$ cat src/rtl/uart_pkg.sv
// Shared constants and FSM state encodings for the UART receiver slice.
// The optional parity stage is enabled with the UART_RX_PARITY_EN macro.
package uart_pkg;

    localparam int   DEFAULT_NO_OF_SAMPLE = 16;
    localparam int   DEFAULT_DATA_BITS    = 8;
    localparam logic IDLE_LEVEL           = 1'b1;

    typedef logic [2:0] rx_state_t;

    localparam rx_state_t ST_IDLE      = 3'd0;
    localparam rx_state_t ST_START     = 3'd1;
    localparam rx_state_t ST_DATA      = 3'd2;
    localparam rx_state_t ST_PARITY    = 3'd3;
    localparam rx_state_t ST_STOP      = 3'd4;
    localparam rx_state_t ST_WAIT_IDLE = 3'd5;

endpackage

$ cat src/rtl/uart_rx_if.sv
// Receiver output bundle: received word, result pulses and frame-in-progress flag.
// master = receiver side, slave = consumer side.
interface uart_rx_if #(
    parameter int data_bits = 8
);
    logic                 rx_active;
    logic [data_bits-1:0] rx_data;
    logic                 rx_valid;
    logic                 frame_err;
    logic                 parity_err;

    modport master (output rx_active, rx_data, rx_valid, frame_err, parity_err);
    modport slave  (input  rx_active, rx_data, rx_valid, frame_err, parity_err);
endinterface

$ cat src/rtl/uart_sync.sv
// Two-flop synchronizer for the asynchronous serial line.
// Resets to the line idle level so reset never looks like a start bit.
module uart_sync
    import uart_pkg::*;
(
    input  logic clk,
    input  logic rst,
    input  logic d,
    output logic q
);
    logic meta_q, meta_d;
    logic sync_q, sync_d;

    always_comb begin
        meta_d = d;
        sync_d = meta_q;
    end

    always_ff @(posedge clk) begin
        if (rst) begin
            meta_q <= IDLE_LEVEL;
            sync_q <= IDLE_LEVEL;
        end else begin
            meta_q <= meta_d;
            sync_q <= sync_d;
        end
    end

    assign q = sync_q;
endmodule

$ cat src/rtl/uart_rx.sv
// Oversampling UART receiver: start/data/(parity)/stop framing with error pulses.
// Define UART_RX_PARITY_EN to expect one even-parity bit between data and stop.
module uart_rx
    import uart_pkg::*;
#(
    parameter int no_of_sample = DEFAULT_NO_OF_SAMPLE,
    parameter int data_bits    = DEFAULT_DATA_BITS
) (
    input  logic      clk,
    input  logic      rst,
    input  logic      rx_in,
    input  logic      baud_en_rx,
    uart_rx_if.master rx_if
);
    localparam int CW = $clog2(no_of_sample);
    localparam int BW = $clog2(data_bits);
    localparam logic [CW-1:0] HALF_TICK = CW'(no_of_sample / 2 - 1);
    localparam logic [CW-1:0] LAST_TICK = CW'(no_of_sample - 1);
    localparam logic [BW-1:0] LAST_BIT  = BW'(data_bits - 1);

    logic                 rx_s;
    rx_state_t            state_q, state_d;
    logic [CW-1:0]        tick_q, tick_d;
    logic [BW-1:0]        bit_q, bit_d;
    logic [data_bits-1:0] shift_q, shift_d;
    logic [data_bits-1:0] data_q, data_d;
    logic                 rx_prev_q, rx_prev_d;
    logic                 valid_q, valid_d;
    logic                 ferr_q, ferr_d;
`ifdef UART_RX_PARITY_EN
    logic                 par_bad_q, par_bad_d;
    logic                 perr_q, perr_d;
`endif

    uart_sync u_sync (
        .clk (clk),
        .rst (rst),
        .d   (rx_in),
        .q   (rx_s)
    );

    always_comb begin
        state_d   = state_q;
        tick_d    = tick_q;
        bit_d     = bit_q;
        shift_d   = shift_q;
        data_d    = data_q;
        rx_prev_d = rx_s;
        valid_d   = 1'b0;
        ferr_d    = 1'b0;
`ifdef UART_RX_PARITY_EN
        par_bad_d = par_bad_q;
        perr_d    = 1'b0;
`endif
        case (state_q)
            ST_IDLE: begin
                // rx_prev_q resets low, so the line must be seen high before an edge counts
                if (rx_prev_q && !rx_s) begin
                    state_d = ST_START;
                    tick_d  = '0;
                    bit_d   = '0;
`ifdef UART_RX_PARITY_EN
                    par_bad_d = 1'b0;
`endif
                end
            end
            ST_START: begin
                if (baud_en_rx) begin
                    if (tick_q == HALF_TICK) begin
                        tick_d  = '0;
                        state_d = rx_s ? ST_IDLE : ST_DATA;
                    end else begin
                        tick_d = tick_q + 1'b1;
                    end
                end
            end
            ST_DATA: begin
                if (baud_en_rx) begin
                    if (tick_q == LAST_TICK) begin
                        tick_d  = '0;
                        shift_d = {rx_s, shift_q[data_bits-1:1]};
                        bit_d   = bit_q + 1'b1;
                        if (bit_q == LAST_BIT) begin
`ifdef UART_RX_PARITY_EN
                            state_d = ST_PARITY;
`else
                            state_d = ST_STOP;
`endif
                        end
                    end else begin
                        tick_d = tick_q + 1'b1;
                    end
                end
            end
`ifdef UART_RX_PARITY_EN
            ST_PARITY: begin
                if (baud_en_rx) begin
                    if (tick_q == LAST_TICK) begin
                        tick_d    = '0;
                        par_bad_d = (^shift_q) ^ rx_s;
                        state_d   = ST_STOP;
                    end else begin
                        tick_d = tick_q + 1'b1;
                    end
                end
            end
`endif
            ST_STOP: begin
                if (baud_en_rx) begin
                    if (tick_q == LAST_TICK) begin
                        tick_d = '0;
`ifdef UART_RX_PARITY_EN
                        perr_d = par_bad_q;
                        if (rx_s && !par_bad_q) begin
`else
                        if (rx_s) begin
`endif
                            valid_d = 1'b1;
                            data_d  = shift_q;
                        end
                        if (rx_s) begin
                            state_d = ST_IDLE;
                        end else begin
                            ferr_d  = 1'b1;
                            state_d = ST_WAIT_IDLE;
                        end
                    end else begin
                        tick_d = tick_q + 1'b1;
                    end
                end
            end
            ST_WAIT_IDLE: begin
                if (rx_s) begin
                    state_d = ST_IDLE;
                end
            end
            default: begin
                state_d = ST_IDLE;
            end
        endcase
    end

    always_ff @(posedge clk) begin
        if (rst) begin
            state_q   <= ST_IDLE;
            tick_q    <= '0;
            bit_q     <= '0;
            shift_q   <= '0;
            data_q    <= '0;
            rx_prev_q <= 1'b0;
            valid_q   <= 1'b0;
            ferr_q    <= 1'b0;
`ifdef UART_RX_PARITY_EN
            par_bad_q <= 1'b0;
            perr_q    <= 1'b0;
`endif
        end else begin
            state_q   <= state_d;
            tick_q    <= tick_d;
            bit_q     <= bit_d;
            shift_q   <= shift_d;
            data_q    <= data_d;
            rx_prev_q <= rx_prev_d;
            valid_q   <= valid_d;
            ferr_q    <= ferr_d;
`ifdef UART_RX_PARITY_EN
            par_bad_q <= par_bad_d;
            perr_q    <= perr_d;
`endif
        end
    end

    assign rx_if.rx_active = (state_q != ST_IDLE) && (state_q != ST_WAIT_IDLE);
    assign rx_if.rx_data   = data_q;
    assign rx_if.rx_valid  = valid_q;
    assign rx_if.frame_err = ferr_q;
`ifdef UART_RX_PARITY_EN
    assign rx_if.parity_err = perr_q;
`else
    assign rx_if.parity_err = 1'b0;
`endif
endmodule

$ cat src/flat_wrapper.sv
// flat-port wrapper written by rule: the top's interface ports become plain ports
module uart_rx_flat import uart_pkg::*;
#(
    parameter int no_of_sample = DEFAULT_NO_OF_SAMPLE,
    parameter int data_bits    = DEFAULT_DATA_BITS
)
  (clk, rst, rx_in, baud_en_rx, rx_if_rx_active, rx_if_rx_data, rx_if_rx_valid, rx_if_frame_err, rx_if_parity_err);
  uart_rx_if #(.data_bits(data_bits)) rx_if_i ();
  input  logic clk;
  input  logic rst;
  input  logic rx_in;
  input  logic baud_en_rx;
  output wire logic [$bits(rx_if_i.rx_active)-1:0] rx_if_rx_active;
  output wire logic [$bits(rx_if_i.rx_data)-1:0] rx_if_rx_data;
  output wire logic [$bits(rx_if_i.rx_valid)-1:0] rx_if_rx_valid;
  output wire logic [$bits(rx_if_i.frame_err)-1:0] rx_if_frame_err;
  output wire logic [$bits(rx_if_i.parity_err)-1:0] rx_if_parity_err;
  assign rx_if_rx_active = rx_if_i.rx_active;
  assign rx_if_rx_data = rx_if_i.rx_data;
  assign rx_if_rx_valid = rx_if_i.rx_valid;
  assign rx_if_frame_err = rx_if_i.frame_err;
  assign rx_if_parity_err = rx_if_i.parity_err;
  uart_rx #(.no_of_sample(no_of_sample), .data_bits(data_bits)) u_core (.clk(clk), .rst(rst), .rx_in(rx_in), .baud_en_rx(baud_en_rx), .rx_if(rx_if_i));
endmodule
$ cat config.mk
export PLATFORM = asap7
export DESIGN_NAME = uart_rx_flat
export DESIGN_NICKNAME = d
export VERILOG_FILES = /design/src/rtl/uart_pkg.sv /design/src/rtl/uart_rx_if.sv /design/src/rtl/uart_sync.sv /design/src/rtl/uart_rx.sv /design/src/flat_wrapper.sv
export SDC_FILE = /design/constraint.sdc
export NUM_CORES = 1
export LEC_CHECK = 0
export ABC_AREA = 1
export BUFFER_PORTS_ARGS = -buffer_cell BUFx2_ASAP7_75t_R
export CAP_MARGIN = 20
export CORE_ASPECT_RATIO = 1.4
export CORE_MARGIN = 1.5
export CORE_UTILIZATION = 50
export CORNER = TC
export CTS_CLUSTER_DIAMETER = 30
export DETAILED_ROUTE_END_ITERATION = 16
export GPL_ROUTABILITY_DRIVEN = 0
export GPL_TIMING_DRIVEN = 0
export PLACE_DENSITY = 0.73
export SYNTH_ARGS = -nofsm -noshare
export SYNTH_HDL_FRONTEND = slang
export SYNTH_SLANG_ARGS = --single-unit
$ cat constraint.sdc
# times in ps, capacitances in fF
create_clock -name clk -period 360 [get_ports clk]
set_clock_uncertainty 20 [all_clocks]
set_input_delay 72 -clock clk [delete_from_list [all_inputs] [get_ports clk]]
set_output_delay 72 -clock clk [all_outputs]
set_load 1 [all_outputs]
# --- Word level (Yosys, flattened, before mapping) ---
# Index checks and enable logic that the tools add are counted.
op_classes:
  shifts: 0
  n_eq_ne: 18
  reduce_logical: 14
  multipliers: 0
  magnitude_cmp: 0
  bitwise_logic: 3
  add_sub_neg: 2
  div: 0
  n_mux: 24
ops:
  columns: ["op", "n"]
  rows:
  - ["3-bit two-way mux", 13]
  - ["4-bit two-way mux", 5]
  - ["3-bit one-hot mux with 5 select lines", 1]
  - ["2-bit by 1-bit != test with 1-bit output (second input constant)", 6]
  - ["4-bit one-hot mux with 3 select lines", 1]
  - ["4-bit AND reduction", 3]
  - ["3-bit equality test (second input constant)", 3]
  - ["9-bit AND reduction", 1]
  - ["2-bit != test (second input constant)", 4]
  - ["3-bit one-hot mux with 2 select lines", 1]
  - ["3-bit nonzero test", 2]
  - ["4-bit by 1-bit adder with 4-bit output (second input constant)", 1]
  - ["4-bit by 3-bit equality test with 1-bit output (second input constant)", 1]
  - ["4-bit equality test (second input constant)", 1]
  - ["4-bit OR reduction", 1]
  - ["3-bit by 1-bit adder with 3-bit output (second input constant)", 1]
  - ["3-bit by 1-bit equality test with 1-bit output (second input constant)", 1]
  - ["3-bit by 2-bit equality test with 1-bit output (second input constant)", 1]
  - ["3-bit zero test", 1]
  - ["3-bit != test (second input constant)", 1]
  - ["1-bit inverter", 3]
  - ["3-bit AND reduction", 1]
  - ["1-bit logical AND", 2]
  - ["1-bit two-way mux", 2]
  - ["other kinds (4)", 4]
word_totals:
  output_inout_bits: 12
  n_memories: 0
  mem_bits_ro: 0
  regBits: 31
  latch_bits: 0
  mem_bits_rw: 0

# --- Longest topological paths before layout ---
# Gate-level depths: netlist (run 1).
depth:
  word_depth: 5
  ltp_mapped: 9

# --- By module ---
# Synthesis (run 1) repeated with hierarchy kept, for this count alone.
unflattened:
  cells_unflattened: 190
  area_unflattened_um2: 24.757
modules_own_cells:
  columns: ["mod", "cells_each", "n_inst", "area_each_um2"]
  rows:
  - ["uart_rx", 183, 1, 23.736]
  - ["uart_sync", 7, 1, 1.021]

# --- Least setup slack after synthesis (run 1) ---
# Ideal clock, no wire load.
synth_path:
  path_kind: "register to register"
  startpoint: "register u_core.state_q[0]"
  endpoint: "register u_core.bit_q[2]"
  path_slack_ps: 84.4
  stages_incl_launch_ff: 8
  n_path_buf: 0
  setup_time_ps: 20.8
  t_arrival_ps: 234.8
  required_time_ps: 319.2
  path_cell_list: "DFFHQNx1 NAND2x2 NOR2x2 OAI21x1 NAND2x2 NOR2x2 AO21x1 AOI21x1"
synth_between:
  elab_chain_cells: 3
synth_lines:
  columns: ["item", "line", "rtl"]
  rows:
  - ["start, declared", "uart_rx.sv:22", "rx_state_t state_q, state_d;"]
  - ["start signal, assigned", "uart_rx.sv:158", "state_q <= state_d;"]
  - ["3-bit by 2-bit equality test with 1-bit output or 3-bit zero test (tied branches)", "uart_rx.sv:55", "case (state_q)"]
  - ["2-bit by 1-bit != test with 1-bit output (no source line), or another cell as far along", null, null]
  - ["4-bit AND reduction (no source line)", null, null]
  - ["end signal, assigned", "uart_rx.sv:160", "bit_q <= bit_d;"]
  - ["end, declared", "uart_rx.sv:24", "logic [BW-1:0] bit_q, bit_d;"]
# Several ways; a longest one is shown, not always the timed one.
# A chain may end at the register's enable or synchronous reset.

# --- Worst setup path after layout (run 1) ---
layout_path:
  startpoint: "register u_core.state_q[0]"
  endpoint: "output rx_if_rx_active"
layout_between:
  elab_chain_cells: 2
layout_lines:
  columns: ["item", "line", "rtl"]
  rows:
  - ["3-bit != test or 3-bit nonzero test (tied branches)", "uart_rx.sv:173", "assign rx_if.rx_active = (state_q != ST_IDLE) && (state_q != ST_WAIT_IDLE);"]
  - ["1-bit logical AND (*)", "uart_rx.sv:173", null]
  - ["end, declared", "flat_wrapper.sv:13", "output wire logic [$bits(rx_if_i.rx_active)-1:0] rx_if_rx_active;"]
# Every way passes the cells marked *; elsewhere a longest branch is shown, timed or not.

==> qor.txt, run 1 <==
max-slew violations: 0
Arr. time, crit path: 226 ps
clock network power share: 28.9%
crit path launch type: flop
drt via density: 5.28
hold path cells: 2
Synth top area share: 35.5%
Resize count post-CTS: 0
Final Critical Period: 318 ps
worst-case reg-to-reg path depth: 7
Setup Buffers After CTS: 0
total grt overflow: 0
Post-CTS Hold Buffers: 0
status: completed
Power Density: 7700 nW/um^2
Slew HR: 79.9%
number of inserted diodes: 0
area of the mapped netlist: 25.5 sq um
Die H: 11.4 um
syn_area_per_cell: 0.129 sq um
global-route wire length before repair: 642 um
Routed wire per std cell: 1.27 um
min-delay worst type: input pin to flop
htree depth: 2
clock buffer count from CTS: 5
TritonRoute pass-1 iters: 2
worst skew pair latency: 49 ps
CTS tree: built
share of layout cells above drive strength 1: 26.0%
Post-synth top cells: 31 x DFFHQNx1, 28 x INVx1, 24 x NAND2x1
DRC: 0
Yosys warnings: 1
DRT antenna net count: 0
largest net degree at the start of global routing: 11
Main synth FF type: DFFHQNx1
CP Data Required Time: 268 ps
total power: 0.222 mW
initial core utilization: 52.5%
area grow syn2layout: 13.4%
final setup vio count: 0
max-cap violations: 0
fin nets: 222
Area contributors post-synth: DFFHQNx1 35%, AOI21x1 11%, NAND2x1 8.2%
crit-path max FO: 5
Seq pwr share: 47.7%
clk sinks: 31
Synth area leader: DFFHQNx1
GRT Total Usage: 4.71%
Critical Path End Type: output pin
Pleak: 25.1 nW
IO Pins: 16
power share of the combinational group: 23.4%
Final Hold Fails: 0
DIE AREA: 103 sq um
asr flop ratio synth: 0%
setup_tns: 0 ps
worst vdd ir: 1.99 mV
RSZ-0062 raised after global routing: no
Sw Share: 32.0%
CTS root buf: BUFx2
final wirelength: 354 um
vias: 1472
worst slew pin tran: 64.3 ps
die width: 9.03 um
# port buffers: 13
most numerous cell in the Yosys netlist: DFFHQNx1
Synth Instances: 198
syn nets: 202
period utilization: 88.2%
achievable frequency: 3150 MHz
synthesized flop and latch total: 31
Int Pwr: 0.151 mW
Sw Pwr: 0.0711 mW
Cell variety after synth: 28
floorplan core area: 48.6 sq um
worst-case clock buffer depth: 2
Rows: 30
Iteration-0 DRC Markers: 35
post-synthesis sequential area ratio: 35.5%
vias in the first global route: 1539
Worst Setup Path Type: flop to output pin
DP HPWL: 287 um
clock-pin slew on the worst setup and hold paths: 29 ps
==> logic make-up after synthesis <==
group | share of synthesized area (%)
flip-flops | 35.5
other | 0.172
AO/OA/AOI/OAI | 21.9
AND/OR/NAND/NOR | 33.1
buffers and inverters | 9.32
==> sequential cells by signal, indices dropped and copies added, names as in the netlist <==
| signal | flops |
|---|---|
| u_core.rx_if.frame_err | 1 |
| u_core.u_sync.q | 1 |
| u_core.rx_if.rx_data | 8 |
| u_core.u_sync.meta_q | 1 |
| u_core.rx_prev_q | 1 |
| u_core.shift_q | 8 |
| u_core.state_q | 3 |
| u_core.rx_if.rx_valid | 1 |
| u_core.tick_q | 4 |
| u_core.bit_q | 3 |
==> cell type report <==
cell class / count / area (sq um)
Buffer: 7 / 0.642
Clock buffer: 8 / 0.714
Fill cell: 288 / 19.7
Inverter: 36 / 1.74
Multi-Input combinational cell: 123 / 14.0
Sequential cell: 31 / 9.04
Tap cell: 60 / 1.75
Tie cell: 1 / 0.0437
Timing Repair Buffer: 13 / 0.948
==> metrics by stage <==
step / worst slack, ps / utilization [%] / instances / hold WS [ps] / cell area [sq um]
after floorplan: 84.4 / - / 198 / 25.7 / 25.5
after global placement: 68.9 / 58.0 / 271 / 26.1 / 28.2
after detailed placement: 68.1 / 58.0 / 271 / 26.3 / 28.2
after CTS: 38.9 / 59.5 / 279 / 19.9 / 28.9
after global routing: 31.7 / 59.5 / 279 / 17.4 / 28.9
final: 42.3 / 59.5 / 279 / 21.5 / 28.9
==> power groups by stage <==
stage | registers [mW] | clock network [mW] | logic [mW]
global route | 0.106 | 0.0682 | 0.0547
CTS | 0.106 | 0.0656 | 0.0526
detailed placement | 0.111 | 0 | 0.0524
finish | 0.106 | 0.0643 | 0.0521
floorplan | 0.110 | 0 | 0.0474
global placement | 0.111 | 0 | 0.0524
==> routing by layer <==
layer	wire [um]	vias up	GRT usage [%]
M7	0	-	0
M6	0	0	0
M5	11	0	1.59
M4	12	16	1.87
M3	189	27	9.78
M2	142	770	9.59
M1	-	659	-
==> placed cells by master, fill, tap and decap left out, drive strengths merged <==
| master | count |
|---|---|
| AO21 | 10 |
| BUF | 28 |
| AOI211 | 7 |
| OR4 | 1 |
| INV | 36 |
| OR2 | 2 |
| OA21 | 2 |
| AOI21 | 23 |
| TIELO | 1 |
| NAND2 | 33 |
| AND3 | 5 |
| DFFHQN | 31 |
| NOR2 | 24 |
| NOR3 | 3 |
| AND4 | 1 |
| NAND3 | 7 |
| OAI21 | 5 |
==> critical path, stage by stage, from the launching register on <==
cell and delay (ps):
DFFHQNx1 79, NAND2x2 33, NOR2x2 26, AOI21x1 16
BUFx2 21
==> path summary, 6_finish.rpt <==
check,from,end,slack (ps)
setup / recovery,u_core.state_q[0]$_SDFFE_PP0P_,rx_if_rx_active,42
hold / removal,rx_in,u_core.u_sync.meta_q$_SDFF_PP1_,21
setup reg to reg,u_core.state_q[0]$_SDFFE_PP0P_,u_core.bit_q[2]$_SDFFE_PP0P_,69
hold reg to reg,u_core.u_sync.meta_q$_SDFF_PP1_,u_core.u_sync.q$_SDFF_PP1_,26
Note: power is estimated with default switching activity, not from simulation.
==> inputs of run 2 (changes only) <==
CORE_ASPECT_RATIO = not set   (was 1.4)
==> qor.txt, run 2 (same netlist as run 1, synthesis figures left out) <==
vias in the first global route: 1444
Slowest Stage Delay on Critical Path: 78 ps
worst skew pair latency: 50 ps
DP HPWL: 299 um
die width: 10.1 um
CTS tree: built
final wirelength: 368 um
Slew HR: 79.0%
clk sinks: 31
crit-path max FO: 5
share of layout cells above drive strength 1: 25.7%
Iteration-0 DRC Markers: 1
htree depth: 2
worst slew pin tran: 67.3 ps
max-cap violations: 0
IO Pins: 16
most frequent cells in the layout: 31 x DFFHQNx1, 28 x INVx1, 24 x NAND2x1, 23 x AOI21x1, 22 x BUFx2
Routed wire per std cell: 1.37 um
TritonRoute pass-1 iters: 2
status: completed
vias: 1525
worst vdd ir: 2.06 mV
M3 wire length: 178 um
Resize count post-CTS: 0
clock-pin slew on the worst setup and hold paths: 28 ps
RSZ-0062 raised after global routing: no
Pleak: 25.1 nW
Setup Buffers After CTS: 0
total grt overflow: 0
WL M2: 162 um
initial core utilization: 53.4%
DRT antenna net count: 0
Arr. time, crit path: 224 ps
Critical Path End Type: output pin
CP max stage cell: DFFHQNx1
Power Density: 7790 nW/um^2
fin nets: 222
min-delay worst type: input pin to flop
max-slew violations: 0
achievable frequency: 3170 MHz
setup_tns: 0 ps
Rows: 25
crit path launch type: flop
Worst Setup Path Type: flop to output pin
Final Critical Period: 316 ps
number of inserted diodes: 0
DRC: 0
CP Data Required Time: 268 ps
Setup WS pre-CTS: 67.2 ps
final setup vio count: 0
clock buffer count from CTS: 5
# port buffers: 13
largest net degree at the start of global routing: 11
DIE AREA: 103 sq um
GRT Total Usage: 4.77%
CP top delay family: flip-flops
setup ws final: 44.3 ps
floorplan core area: 47.7 sq um
global-route wire length before repair: 628 um
drt via density: 5.69
worst-case clock buffer depth: 2
Buffers & Inverters on Critical Path: 1
Post-CTS Hold Buffers: 0
Die H: 10.1 um
crit-path cells: NAND2x2 -> NOR2x2 -> AOI21x1 -> BUFx2
most common cell after layout, fill and taps aside: DFFHQNx1
M4 wire len: 19 um
Final Hold Fails: 0
total power: 0.223 mW
Hold Worst Slack: 20.9 ps
area grow syn2layout: 12.1%
CTS root buf: BUFx2
period utilization: 87.7%
[run 2: cell count changes in the layout (fill, tap and decap cells not counted)]
cell    delta
BUFx2      -2
BUFx4f     +1
[run 2: power breakdown]
part	internal, mW	switching, mW	leakage, nW	total (mW)
clock	0.0308	0.0329	0.784	0.0637
combinational	0.0168	0.0359	17.5	0.0528
sequential	0.103	0.00264	6.80	0.106
[run 2: worst register-to-register path, delay by kind of cell, from the launching register on]
family	cells	stage delay (ps)
AOI/OAI and AO/OA	3	76
and+or+nand+nor	4	105
DFF	1	80
[run 2: final cells by class]
type / instances / area [sq um]
fillers: 248 / 19.2
multi-input cells: 123 / 14.0
flip-flops and latches: 31 / 9.04
inverters: 36 / 1.74
well taps: 50 / 1.46
repair buffers: 13 / 0.948
clock buffers: 7 / 0.685
plain buffers: 7 / 0.642
tie cells: 1 / 0.0437
[run 2: worst paths after layout]
path	start	endpoint	slack, ps	cells after the start
hold / removal	rx_in	u_core.u_sync.meta_q$_SDFF_PP1_	21	2
setup reg to reg	u_core.state_q[0]$_SDFFE_PP0P_	u_core.bit_q[1]$_SDFFE_PP0P_	69	7
hold reg to reg	u_core.u_sync.meta_q$_SDFF_PP1_	u_core.u_sync.q$_SDFF_PP1_	25	1
setup / recovery	u_core.state_q[0]$_SDFFE_PP0P_	rx_if_rx_active	44	4
[run 2: metrics by stage]
stage	util (%)	std cells	area [sq um]
finish	59.8	268	28.6
global route	59.8	268	28.6
CTS	59.8	268	28.6
detailed placement	58.4	261	27.9
global placement	58.4	261	27.9
floorplan	-	198	25.5
[run 2: metal layers]
layer	vias to the layer above	GRT usage, %	share of wire [%]
M5	0	1.17	1.9
M4	10	1.77	5.2
M7	-	0	0
M2	812	10.5	44
M3	45	9.60	48
M6	0	0	0
M1	658	-	-
==> inputs of run 3 (changes only) <==
CORE_ASPECT_RATIO = 1.2   (was not set)
==> qor.txt, run 3 (same netlist as run 1, synthesis figures left out) <==
design area: 28.8 sq um
initial core utilization: 52.0%
max-slew violations: 0
Routed wire per std cell: 1.33 um
Hold EP: u_core.u_sync.meta_q$_SDFF_PP1_
clock buffer count from CTS: 5
final setup vio count: 0
Most Crowded Layer GR: M3
IO Pins: 16
Final Hold Fails: 0
Resize count post-CTS: 0
Post-CTS Hold Buffers: 0
RR Startpoint: u_core.state_q[0]$_SDFFE_PP0P_
final wirelength: 364 um
critical path depth: 4
Die H: 10.8 um
Placement Cell Area: 28.1 sq um
worst slew pin tran: 68.2 ps
share of layout cells above drive strength 1: 25.7%
CTS tree: built
CTS root buf: BUFx2
worst vdd ir: 1.41 mV
most frequent cells in the layout: 31 x DFFHQNx1, 28 x INVx1, 24 x NAND2x1, 23 x AOI21x1, 22 x BUFx2
CP top delay family: flip-flops
WL M2: 149 um
Worst Setup Path Type: flop to output pin
vias in the first global route: 1501
M3 wire length: 183 um
critical hold path startpoint: rx_in
fin nets: 222
worst-case reg-to-reg path depth: 7
placed cell count: 267
achievable frequency: 3130 MHz
Buffers & Inverters on Critical Path: 1
M4 GRT Util: 1.77%
DIE AREA: 103 sq um
reg2reg setup slack: 66 ps
TritonRoute pass-1 iters: 2
hold path cells: 2
area grow syn2layout: 12.8%
max-cap violations: 0
clock network power share: 28.8%
Seq pwr share: 47.7%
M3 Use GR: 10.1%
GRT Total Usage: 4.87%
Slowest Stage Delay on Critical Path: 79 ps
Arr. time, crit path: 227 ps
setup_tns: 0 ps
period utilization: 88.7%
Power Density: 7740 nW/um^2
largest net degree at the start of global routing: 11
Critical Path End Type: output pin
Sw Pwr: 0.0715 mW
DRT antenna net count: 0
die width: 9.52 um
worst-case clock buffer depth: 2
crit-path cells: NAND2x2 -> NOR2x2 -> AOI21x1 -> BUFx2
drt via density: 5.65
CP max stage cell: DFFHQNx1
status: completed
clock-pin slew on the worst setup and hold paths: 29 ps
floorplan core area: 49.0 sq um
# port buffers: 13
power share of the combinational group: 23.6%
RSZ-0062 raised after global routing: no
crit-path max FO: 5
number of inserted diodes: 0
Final Critical Period: 319 ps
clk sinks: 31
Finished Layout Cells: 274
Sw Share: 32.1%
global-route wire length before repair: 641 um
CP Data Required Time: 268 ps
M4 wire len: 19 um
total grt overflow: 0
DRC: 0
htree depth: 2
vias: 1547
Int Pwr: 0.151 mW
most common cell after layout, fill and taps aside: DFFHQNx1
Rows: 28
Iteration-0 DRC Markers: 23
crit path launch type: flop
worst r2r dst: u_core.bit_q[1]$_SDFFE_PP0P_
worst skew pair latency: 50 ps
Setup Buffers After CTS: 0
DP HPWL: 288 um
Slew HR: 78.7%
M2 track utilization from global routing: 9.97%
min-delay worst type: input pin to flop
Pleak: 25.1 nW
-- run 3: layout make-up --
type / count / area [sq um]
Fill cell: 281 / 20.2
Multi-Input combinational cell: 123 / 14.0
Sequential cell: 31 / 9.04
Inverter: 36 / 1.74
Tap cell: 56 / 1.63
Timing Repair Buffer: 13 / 0.948
Clock buffer: 7 / 0.685
Buffer: 7 / 0.642
Tie cell: 1 / 0.0437
-- run 3: power by group through the flow --
| stage | Clock [mW] | Combinational [mW] | Sequential [mW] |
|---|---|---|---|
| global placement | 0 | 0.0525 | 0.111 |
| finish | 0.0640 | 0.0524 | 0.106 |
| CTS | 0.0657 | 0.0529 | 0.106 |
| global route | 0.0691 | 0.0552 | 0.106 |
| floorplan | 0 | 0.0474 | 0.110 |
| detailed placement | 0 | 0.0527 | 0.111 |
-- run 3: metrics by stage --
stage          power (mW)  hold WS (ps)  utilization, %  setup WS, ps
6_report            0.223          20.6            58.7          40.8
5_1_grt             0.230          17.6            58.7          29.1
2_1_floorplan       0.158          25.7               -          84.4
4_1_cts             0.225          19.3            58.7          38.1
3_5_place_dp        0.163          26.1            57.3          67.8
3_3_place_gp        0.163          26.0            57.3          68.2
-- run 3: worst max path at each step --
stage                                         from                           end  slack [ps]
floorplan           u_core.state_q[0]$_SDFFE_PP0P_  u_core.bit_q[2]$_SDFFE_PP0P_          84
global placement    u_core.state_q[0]$_SDFFE_PP0P_  u_core.bit_q[1]$_SDFFE_PP0P_          68
detailed placement  u_core.state_q[0]$_SDFFE_PP0P_  u_core.bit_q[2]$_SDFFE_PP0P_          68
CTS                 u_core.state_q[0]$_SDFFE_PP0P_               rx_if_rx_active          38
global route        u_core.state_q[0]$_SDFFE_PP0P_               rx_if_rx_active          29
finish              u_core.state_q[0]$_SDFFE_PP0P_               rx_if_rx_active          41
-- run 3: routing by layer --
layer | share of wire [%] | vias to the layer above
M1 | - | 658
M2 | 41 | 827
M3 | 50 | 47
M4 | 5.2 | 15
M5 | 3.3 | 0
M6 | 0 | 0
M7 | 0 | -
